`config.mk`:
```
export PLATFORM = ihp-sg13g2
export DESIGN_NAME = circuit_breaker
export DESIGN_NICKNAME = d
export VERILOG_FILES = /design/src/rtl/circuit_breaker.sv
export SDC_FILE = /design/constraint.sdc
export NUM_CORES = 1
export LEC_CHECK = 0
export BUFFER_PORTS_ARGS = -buffer_cell sg13g2_buf_2
export CAP_MARGIN = 15
export CORE_ASPECT_RATIO = 0.8
export CORE_MARGIN = 24
export CORE_UTILIZATION = 54
export DETAILED_ROUTE_END_ITERATION = 12
export PLACE_DENSITY = 0.91
export SYNTH_ARGS = -nofsm -noshare
export SYNTH_HDL_FRONTEND = slang
export SYNTH_SLANG_ARGS = --single-unit
export TNS_END_PERCENT = 1
```
`constraint.sdc`:
```
create_clock -name clk -period 1.36 [get_ports clk]
set_clock_uncertainty 0.15 [all_clocks]
set_input_delay 0.204 -clock clk [delete_from_list [all_inputs] [get_ports clk]]
set_output_delay 0.204 -clock clk [all_outputs]
set_load 0.02 [all_outputs]
```
`src/rtl/circuit_breaker.sv`:
```
// Trading circuit breaker: escalates IDLE -> WATCH -> HALT on persistent or flash-crash
// alerts, waits for operator ack, then cools down. Optional macro: CB_HALT_CAUSE_EN.
module circuit_breaker #(
    parameter int unsigned WARN_PERSIST = 4,
    parameter int unsigned PRI_HALT_MIN = 5,
    parameter int unsigned CLEAR_CYCLES = 8
) (
    input  logic       clk,
    input  logic       rst_n,
    input  logic [7:0] alert_bitmap,
    input  logic [2:0] alert_priority,
    input  logic       ack,
    input  logic [7:0] cooldown_cycles,
    output logic       halt,
    output logic       trade_enable,
    output logic [1:0] cb_state,
    output logic [7:0] sticky_bitmap,
    output logic [7:0] alert_count,
    output logic [7:0] halt_cause
);

    localparam int unsigned PW = (WARN_PERSIST > 1) ? $clog2(WARN_PERSIST + 1) : 1;
    localparam int unsigned QW = (CLEAR_CYCLES > 1) ? $clog2(CLEAR_CYCLES + 1) : 1;
    localparam logic [PW:0] WARN_LIM  = (PW + 1)'(WARN_PERSIST);
    localparam logic [QW:0] CLEAR_LIM = (QW + 1)'(CLEAR_CYCLES);

    typedef enum logic [1:0] {
        StIdle     = 2'b00,
        StWatch    = 2'b01,
        StHalt     = 2'b10,
        StCooldown = 2'b11
    } cb_state_e;

    cb_state_e       state_q;
    logic [PW-1:0]   persist_q;
    logic [QW-1:0]   quiet_q;
    logic [7:0]      cool_q;
    logic            prev_active_q;

    logic            active;
    logic            hot;
    logic            crash;
    logic [PW:0]     persist_inc;
    logic [QW:0]     quiet_inc;
    logic            enter_halt;

    assign active      = (alert_bitmap != 8'h00);
    assign hot         = active && (32'(alert_priority) >= PRI_HALT_MIN);
    assign crash       = alert_bitmap[7];
    // One extra bit so the increment never wraps before the limit compare.
    assign persist_inc = {1'b0, persist_q} + {{PW{1'b0}}, 1'b1};
    assign quiet_inc   = {1'b0, quiet_q} + {{QW{1'b0}}, 1'b1};

    // HALT is re-entered only from other states; a crash while halted just holds.
    assign enter_halt = (state_q != StHalt) &&
                        (crash || (state_q == StWatch && hot && persist_inc >= WARN_LIM));

    assign cb_state = state_q;

    always_ff @(posedge clk) begin
        if (!rst_n) begin
            state_q       <= StIdle;
            halt          <= 1'b0;
            trade_enable  <= 1'b1;
            persist_q     <= '0;
            quiet_q       <= '0;
            cool_q        <= 8'h00;
            prev_active_q <= 1'b0;
            sticky_bitmap <= 8'h00;
            alert_count   <= 8'h00;
        end else begin
            // New flags win over a simultaneous ack.
            sticky_bitmap <= ack ? alert_bitmap : (sticky_bitmap | alert_bitmap);
            prev_active_q <= active;
            if (active && !prev_active_q && alert_count != 8'hff) begin
                alert_count <= alert_count + 8'd1;
            end

            if (enter_halt) begin
                state_q      <= StHalt;
                halt         <= 1'b1;
                trade_enable <= 1'b0;
                persist_q    <= '0;
                quiet_q      <= '0;
            end else begin
                case (state_q)
                    StIdle: begin
                        if (active) begin
                            state_q   <= StWatch;
                            persist_q <= PW'(hot);
                            quiet_q   <= '0;
                        end
                    end
                    StWatch: begin
                        if (hot) begin
                            persist_q <= persist_inc[PW-1:0];
                            quiet_q   <= '0;
                        end else if (active) begin
                            persist_q <= '0;
                            quiet_q   <= '0;
                        end else if (quiet_inc >= CLEAR_LIM) begin
                            state_q   <= StIdle;
                            persist_q <= '0;
                            quiet_q   <= '0;
                        end else begin
                            quiet_q   <= quiet_inc[QW-1:0];
                        end
                    end
                    StHalt: begin
                        if (ack && !crash) begin
                            state_q <= StCooldown;
                            cool_q  <= cooldown_cycles;
                        end
                    end
                    StCooldown: begin
                        if (cool_q == 8'h00) begin
                            state_q      <= StIdle;
                            halt         <= 1'b0;
                            trade_enable <= 1'b1;
                            persist_q    <= '0;
                            quiet_q      <= '0;
                        end else begin
                            cool_q <= cool_q - 8'd1;
                        end
                    end
                    default: state_q <= StIdle;
                endcase
            end
        end
    end

`ifdef CB_HALT_CAUSE_EN
    logic [7:0] cause_q;

    always_ff @(posedge clk) begin
        if (!rst_n) begin
            cause_q <= 8'h00;
        end else if (enter_halt) begin
            cause_q <= alert_bitmap;
        end
    end

    assign halt_cause = cause_q;
`else
    assign halt_cause = 8'h00;
`endif

endmodule

```
==> results of run 1 <==
[power by group through the flow]
stage / Combinational [mW] / Clock [mW] / Sequential (mW)
after floorplan: 0.127 / 0 / 1.49
after global placement: 0.215 / 0 / 1.47
after detailed placement: 0.219 / 0 / 1.47
after CTS: 0.231 / 0.515 / 1.46
after global routing: 0.263 / 0.564 / 1.46
final: 0.239 / 0.496 / 1.46
[per-stage QoR]
stage                     instances  TNS, ns  util [%]
final                           319        0      72.1
after global routing            319        0      72.1
after CTS                       319        0      72.0
after detailed placement        298  -0.0220      67.5
after global placement          298        0      67.5
after floorplan                 259        0         -
[layer usage]
metal	vias to the layer above	track usage, %	routed length, um	part of all wire, %
Metal1	935	-	-	-
Metal2	791	16.1	3820	54
Metal3	49	9.33	3050	43
Metal4	3	0.172	201	2.8
Metal5	-	0	7	0.099
[Yosys cell counts]
| master | instances |
|---|---|
| a21o_1 | 8 |
| a21oi_1 | 27 |
| a21oi_2 | 1 |
| a221oi_1 | 2 |
| a22oi_1 | 6 |
| and2_1 | 8 |
| and2_2 | 1 |
| and3_1 | 2 |
| and4_1 | 2 |
| buf_1 | 12 |
| buf_2 | 1 |
| buf_4 | 1 |
| dfrbpq_1 | 35 |
| inv_1 | 8 |
| mux2_1 | 3 |
| nand2_1 | 15 |
| nand2b_1 | 1 |
| nand3_1 | 8 |
| nand3b_1 | 1 |
| nand4_1 | 2 |
| nor2_1 | 30 |
| nor2b_1 | 1 |
| nor2b_2 | 1 |
| nor3_1 | 7 |
| nor3_2 | 1 |
| nor4_1 | 3 |
| nor4_2 | 3 |
| o21ai_1 | 16 |
| or2_1 | 2 |
| or4_1 | 1 |
| tiehi | 1 |
| tielo | 1 |
| xnor2_1 | 1 |
| xor2_1 | 6 |
[final cells by class]
class / count / area (um2)
fillers: 261 / 1690
clock inverters: 5 / 27.2
tie cells: 43 / 312
clock buffers: 9 / 131
flip-flops and latches: 35 / 1720
multi-input cells: 159 / 1570
inverters: 8 / 43.5
repair buffers: 60 / 575
[path summary, 6_finish.rpt]
kind	from	to	slack, ns
min	alert_bitmap[2]	sticky_bitmap[2]	0.02
max reg2reg	cool_q[5]	quiet_q[2]	0.09
min reg2reg	persist_q[2]	persist_q[2]	0.16
max	cool_q[5]	quiet_q[2]	0.09
[timing repair]
item                                    4_1_cts  5_1_grt
hold buffers                                  7        0
resized for setup                             0        2
endpoints found under the setup margin        0        6
hold endpoints to repair                      7        0
setup buffers                                 0        0
[worst max-delay path, stage by stage, from the launching register on]
cell and delay, ns:
dfrbpq_1 0.23, nor4_1 0.24, a21o_1 0.21, and3_1 0.14
a21oi_1 0.08, nor3_1 0.09
[sequential cells by signal (all words and copies together) (netlist names)]
register and cells:
alert_count 8, cb_state 2, cool_q 8, halt 1, persist_q 3, prev_active_q 1
quiet_q 3, sticky_bitmap 8, trade_enable 1
[cell families after synthesis]
group / share of synthesized area (%)
multiplexers: 1.58
other: 0.420
AND/OR/NAND/NOR: 23.5
AO/OA/AOI/OAI: 17.4
flip-flops: 49.7
XOR/XNOR: 2.94
buffers and inverters: 4.47
==> results.ini, run 1 <==
[power_and_ir_drop]
internal_power_mw = 1.78
netSwitchingPower_uw = 411
pwr_density_cell_mw_per_mm2 = 501
leakagePower_nw = 134
pwr-share-clk_pct = 22.6
combPwrFrac_pct = 10.9
swShare_pct = 18.7
ir_drop_mv = 3.99
pwr-share-seq_pct = 66.5
power_mw = 2.19

[timing]
fin_crit_ns = 1.27
setup_violations = 0
rsz0062_at_grt = no
fanout_violations = 0
relSlewSlack_pct = 89.5
min_period_over_period_pct = 93.5
maxSlewViolCount = 0
fmax_mhz = 787
finalWorstSetupSlack_ns = 0.0888
holdWs_ns = 0.0208
hold_violations = 0
worst_pin_slew_ns = 0.262

[route]
drc = 0
ant_nets = 0
drt-total-wl_um = 7070
drt_pass1_iterations = 4
vias = 1778
routed_via_density = 5.57
first_iter_violations = 101
wl_per_cell_um = 22.2

[floorplanning]
dieHeight_um = 120
num_rows = 18
start_util_pct = 56.8
ios = 50
die_w_um = 137
taps = 0
core_mm2 = 0.00607
die-area_mm2 = 0.0164

[grt]
grt_pass1_vias = 1805
grt_usage_pct = 6.17
grt_max_degree = 9
antenna_found_initial = 0
grt_pass1_wl_um = 11100
gr-total-overflow = 0

[placement]
placed_cell_area_mm2 = 0.00410
place.gp.congestion = 0.517
dp_hpwl_um = 5510
portBuffers = 41
post-place-ws_ns = -0.0154

[yosys]
yosys.area.top_type = dfrbpq_1
avgSynthCellArea_um2 = 15.8
yosysUniqueCellTypes = 34
synth_area_leaders = dfrbpq_1 50%, a21oi_1 7.1%, nor2_1 6.3%
netlist.area_leader.share_pct = 49.7
syn_inst = 218
synth_area_mm2 = 0.00345
ys_ff_latch = 35
yosysWarnings = 1
yosysSeqAreaShare_pct = 49.7

[clock_network]
clk_latency_ns = 0.23
cts_buffer_depth = 2
cts_sinks = 35
cts_root_buffer = buf_4
tritoncts = built
numCtsBuffers = 9
path_clk_slew_ns = 0.04
htreeDepth = 3

[layout]
final_area_mm2 = 0.00438
syn_to_final_growth_pct = 26.9
n_antenna_cell = 0
drive_above_1_share_pct = 18.8
final_nets = 338
layout_commonest_cell = buf_2
layout_common_cells = 42 x buf_2, 35 x tiehi, 34 x dfrbpq_1

[worst_setup_path]
crit_required_ns = 1.30
reg2reg_depth = 5
crit_path_end_kind = flip-flop
crit_arrival_ns = 1.22
cp_max_fo = 5
critPathKind = reg2reg
start_kind = flip-flop

[outcome]
status = finished clean

[hold_path]
hold_depth = 3
hold_class = in2reg

[run]
maxCapViolations = 0

Power figures use the tool's default switching activity.
==> inputs of run 2 (changes only) <==
--- a/config.mk
+++ b/config.mk
@@ -12,6 +12,7 @@
 export CORE_UTILIZATION = 54
 export DETAILED_ROUTE_END_ITERATION = 12
 export PLACE_DENSITY = 0.91
+export REMOVE_ABC_BUFFERS = 1
 export SYNTH_ARGS = -nofsm -noshare
 export SYNTH_HDL_FRONTEND = slang
 export SYNTH_SLANG_ARGS = --single-unit
==> results.ini, run 2 (synthesis results as in run 1) <==
[outcome]
status = finished clean  ; unchanged

[grt]
grtUsagemetal4_pct = 0.0573  ; was 0.172%
grt_usage_pct = 6.40  ; was 6.17%
gr-total-overflow = 0  ; unchanged
grt.busiest_layer = Metal2  ; unchanged
grt_pass1_wl_um = 11700  ; was 11100 um
grt_max_degree = 9  ; unchanged
antenna_found_initial = 0  ; unchanged
gr-usage-metal2_pct = 18.2  ; was 16.1%
grt_pass1_vias = 1826  ; was 1805
metal3_usage_pct = 8.69  ; was 9.33%

[worst_setup_path]
cp_max_fo = 6  ; was 5
crit_required_ns = 1.31  ; was 1.30 ns
critPathKind = reg2reg  ; unchanged
crit_path_end_kind = flip-flop  ; unchanged
start_kind = flip-flop  ; unchanged
crit_arrival_ns = 1.21  ; was 1.22 ns

[route]
wl_metal4_um = 345  ; was 201 um
vias = 1821  ; was 1778
drt_pass1_iterations = 4  ; unchanged
ant_nets = 0  ; unchanged
drt-metal2-wl_um = 4260  ; was 3820 um
routed_via_density = 5.67  ; was 5.57
drc = 0  ; unchanged
wl_per_cell_um = 23.2  ; was 22.2 um
wl_metal3_um = 2850  ; was 3050 um
first_iter_violations = 133  ; was 101
drt-total-wl_um = 7460  ; was 7070 um

[placement]
place.gp.congestion = 0.494  ; was 0.517
post-place-ws_ns = 0.0123  ; was -0.0154 ns
portBuffers = 41  ; unchanged
dp_hpwl_um = 5880  ; was 5510 um

[run]
maxCapViolations = 0  ; unchanged

[timing]
worst_pin_slew_ns = 0.249  ; was 0.262 ns
finalWorstSetupSlack_ns = 0.101  ; was 0.0888 ns
fin_tns_setup_ns = 0  ; unchanged
fin_crit_ns = 1.26  ; was 1.27 ns
relSlewSlack_pct = 90.1  ; was 89.5%
maxSlewViolCount = 0  ; unchanged
setup_violations = 0  ; unchanged
fmax_mhz = 794  ; was 787 MHz
min_period_over_period_pct = 92.6  ; was 93.5%
rsz0062_at_grt = no  ; unchanged
hold_violations = 0  ; unchanged
fanout_violations = 0  ; unchanged

[floorplanning]
core_mm2 = 0.00607  ; unchanged
start_util_pct = 56.8  ; unchanged
die_w_um = 137  ; unchanged
num_rows = 18  ; unchanged
die-area_mm2 = 0.0164  ; unchanged
dieHeight_um = 120  ; unchanged
taps = 0  ; unchanged
ios = 50  ; unchanged

[power_and_ir_drop]
pwr_density_cell_mw_per_mm2 = 501  ; about the same
combPwrFrac_pct = 11.2  ; was 10.9%
swShare_pct = 18.8  ; was 18.7%
netSwitchingPower_uw = 412  ; was 411 uW
ir_drop_mv = 4.59  ; was 3.99 mV
pwr-share-seq_pct = 66.4  ; was 66.5%
internal_power_mw = 1.78  ; about the same
pwr-share-clk_pct = 22.4  ; was 22.6%
leakagePower_nw = 125  ; was 134 nW

[clock_network]
cts_sinks = 35  ; unchanged
cts_root_buffer = buf_4  ; unchanged
postCtsSetupBuffers = 0  ; unchanged
tritoncts = built  ; unchanged
clk_latency_ns = 0.22  ; was 0.23 ns
path_clk_slew_ns = 0.04  ; about the same
htreeDepth = 3  ; unchanged
cts_buffer_depth = 2  ; unchanged
numCtsBuffers = 9  ; unchanged

[hold_path]
hold_class = in2reg  ; unchanged

[layout]
drive_above_1_share_pct = 19.3  ; was 18.8%
layout_commonest_cell = buf_2  ; unchanged
syn_to_final_growth_pct = 26.9  ; unchanged
layout_common_cells = 43 x buf_2, 35 x dfrbpq_1, 35 x tiehi  ; was 42 x buf_2, 35 x tiehi, 34 x dfrbpq_1
n_antenna_cell = 0  ; unchanged
final_nets = 340  ; was 338
reg.largest.list = alert_count: 8 flops, cool_q: 8 flops, sticky_bitmap: 8 flops  ; unchanged

run 2: cell types whose count changed in the layout (fill, tap and decap cells not counted):
cell and delta:
a21o_1 -1, buf_2 +1, dlygate4sd3_1 -3, a21o_2 +1, buf_1 +4, nor4_1 -1, nor4_2 +1, dfrbpq_2 -1
dfrbpq_1 +1
run 2: power groups by stage:
stage / Sequential (mW) / Clock [mW] / Combinational [mW]
global placement: 1.47 / 0 / 0.221
finish: 1.46 / 0.492 / 0.245
detailed placement: 1.47 / 0 / 0.227
CTS: 1.46 / 0.500 / 0.236
global route: 1.46 / 0.545 / 0.271
floorplan: 1.49 / 0 / 0.116
run 2: routing by layer:
layer	vias up	share of wire, %
Metal5	-	0
Metal4	0	4.6
Metal1	941	-
Metal3	70	38
Metal2	810	57
run 2: through the flow:
stage | cell area, um2 | utilization, % | power (mW) | instances | hold WS [ns]
global route | 4380 | 72.1 | 2.28 | 321 | 0.00143
CTS | 4360 | 71.8 | 2.19 | 321 | 0.000859
detailed placement | 4140 | 68.1 | 1.70 | 303 | 0.145
global placement | 4140 | 68.1 | 1.69 | 303 | 0.130
floorplan | 3640 | - | 1.60 | 245 | 0.115
finish | 4380 | 72.1 | 2.19 | 321 | 0.00808
run 2: worst max-delay path, stage by stage, from the launching register on:
cell and delay (ns):
dfrbpq_1 0.23, or4_1 0.31, nor4_2 0.17, nand3b_1 0.15
nand3_1 0.08, o21ai_1 0.05
run 2: path summary, 6_finish.rpt:
kind	cells after the start	startpoint	endpoint	slack [ns]
hold / removal	3	alert_bitmap[2]	sticky_bitmap[2]	0.008
hold reg to reg	2	quiet_q[2]	quiet_q[2]	0.15
setup reg to reg	5	cool_q[1]	halt	0.10
setup / recovery	5	cool_q[1]	halt	0.10
run 2: final cells by class:
class / count / area [um2]
clock inverters: 5 / 27.2
inverters: 8 / 43.5
flip-flops and latches: 35 / 1710
repair buffers: 62 / 564
fillers: 297 / 1690
clock buffers: 9 / 131
multi-input cells: 159 / 1590
tie cells: 43 / 312
run 2: what timing repair did:
| action | 4_1_cts | 5_1_grt |
|---|---|---|
| gates resized for setup | 0 | 4 |
| endpoints found under the setup margin | 0 | 10 |
| hold buffers | 4 | 0 |
| endpoints found under the hold margin | 4 | 0 |
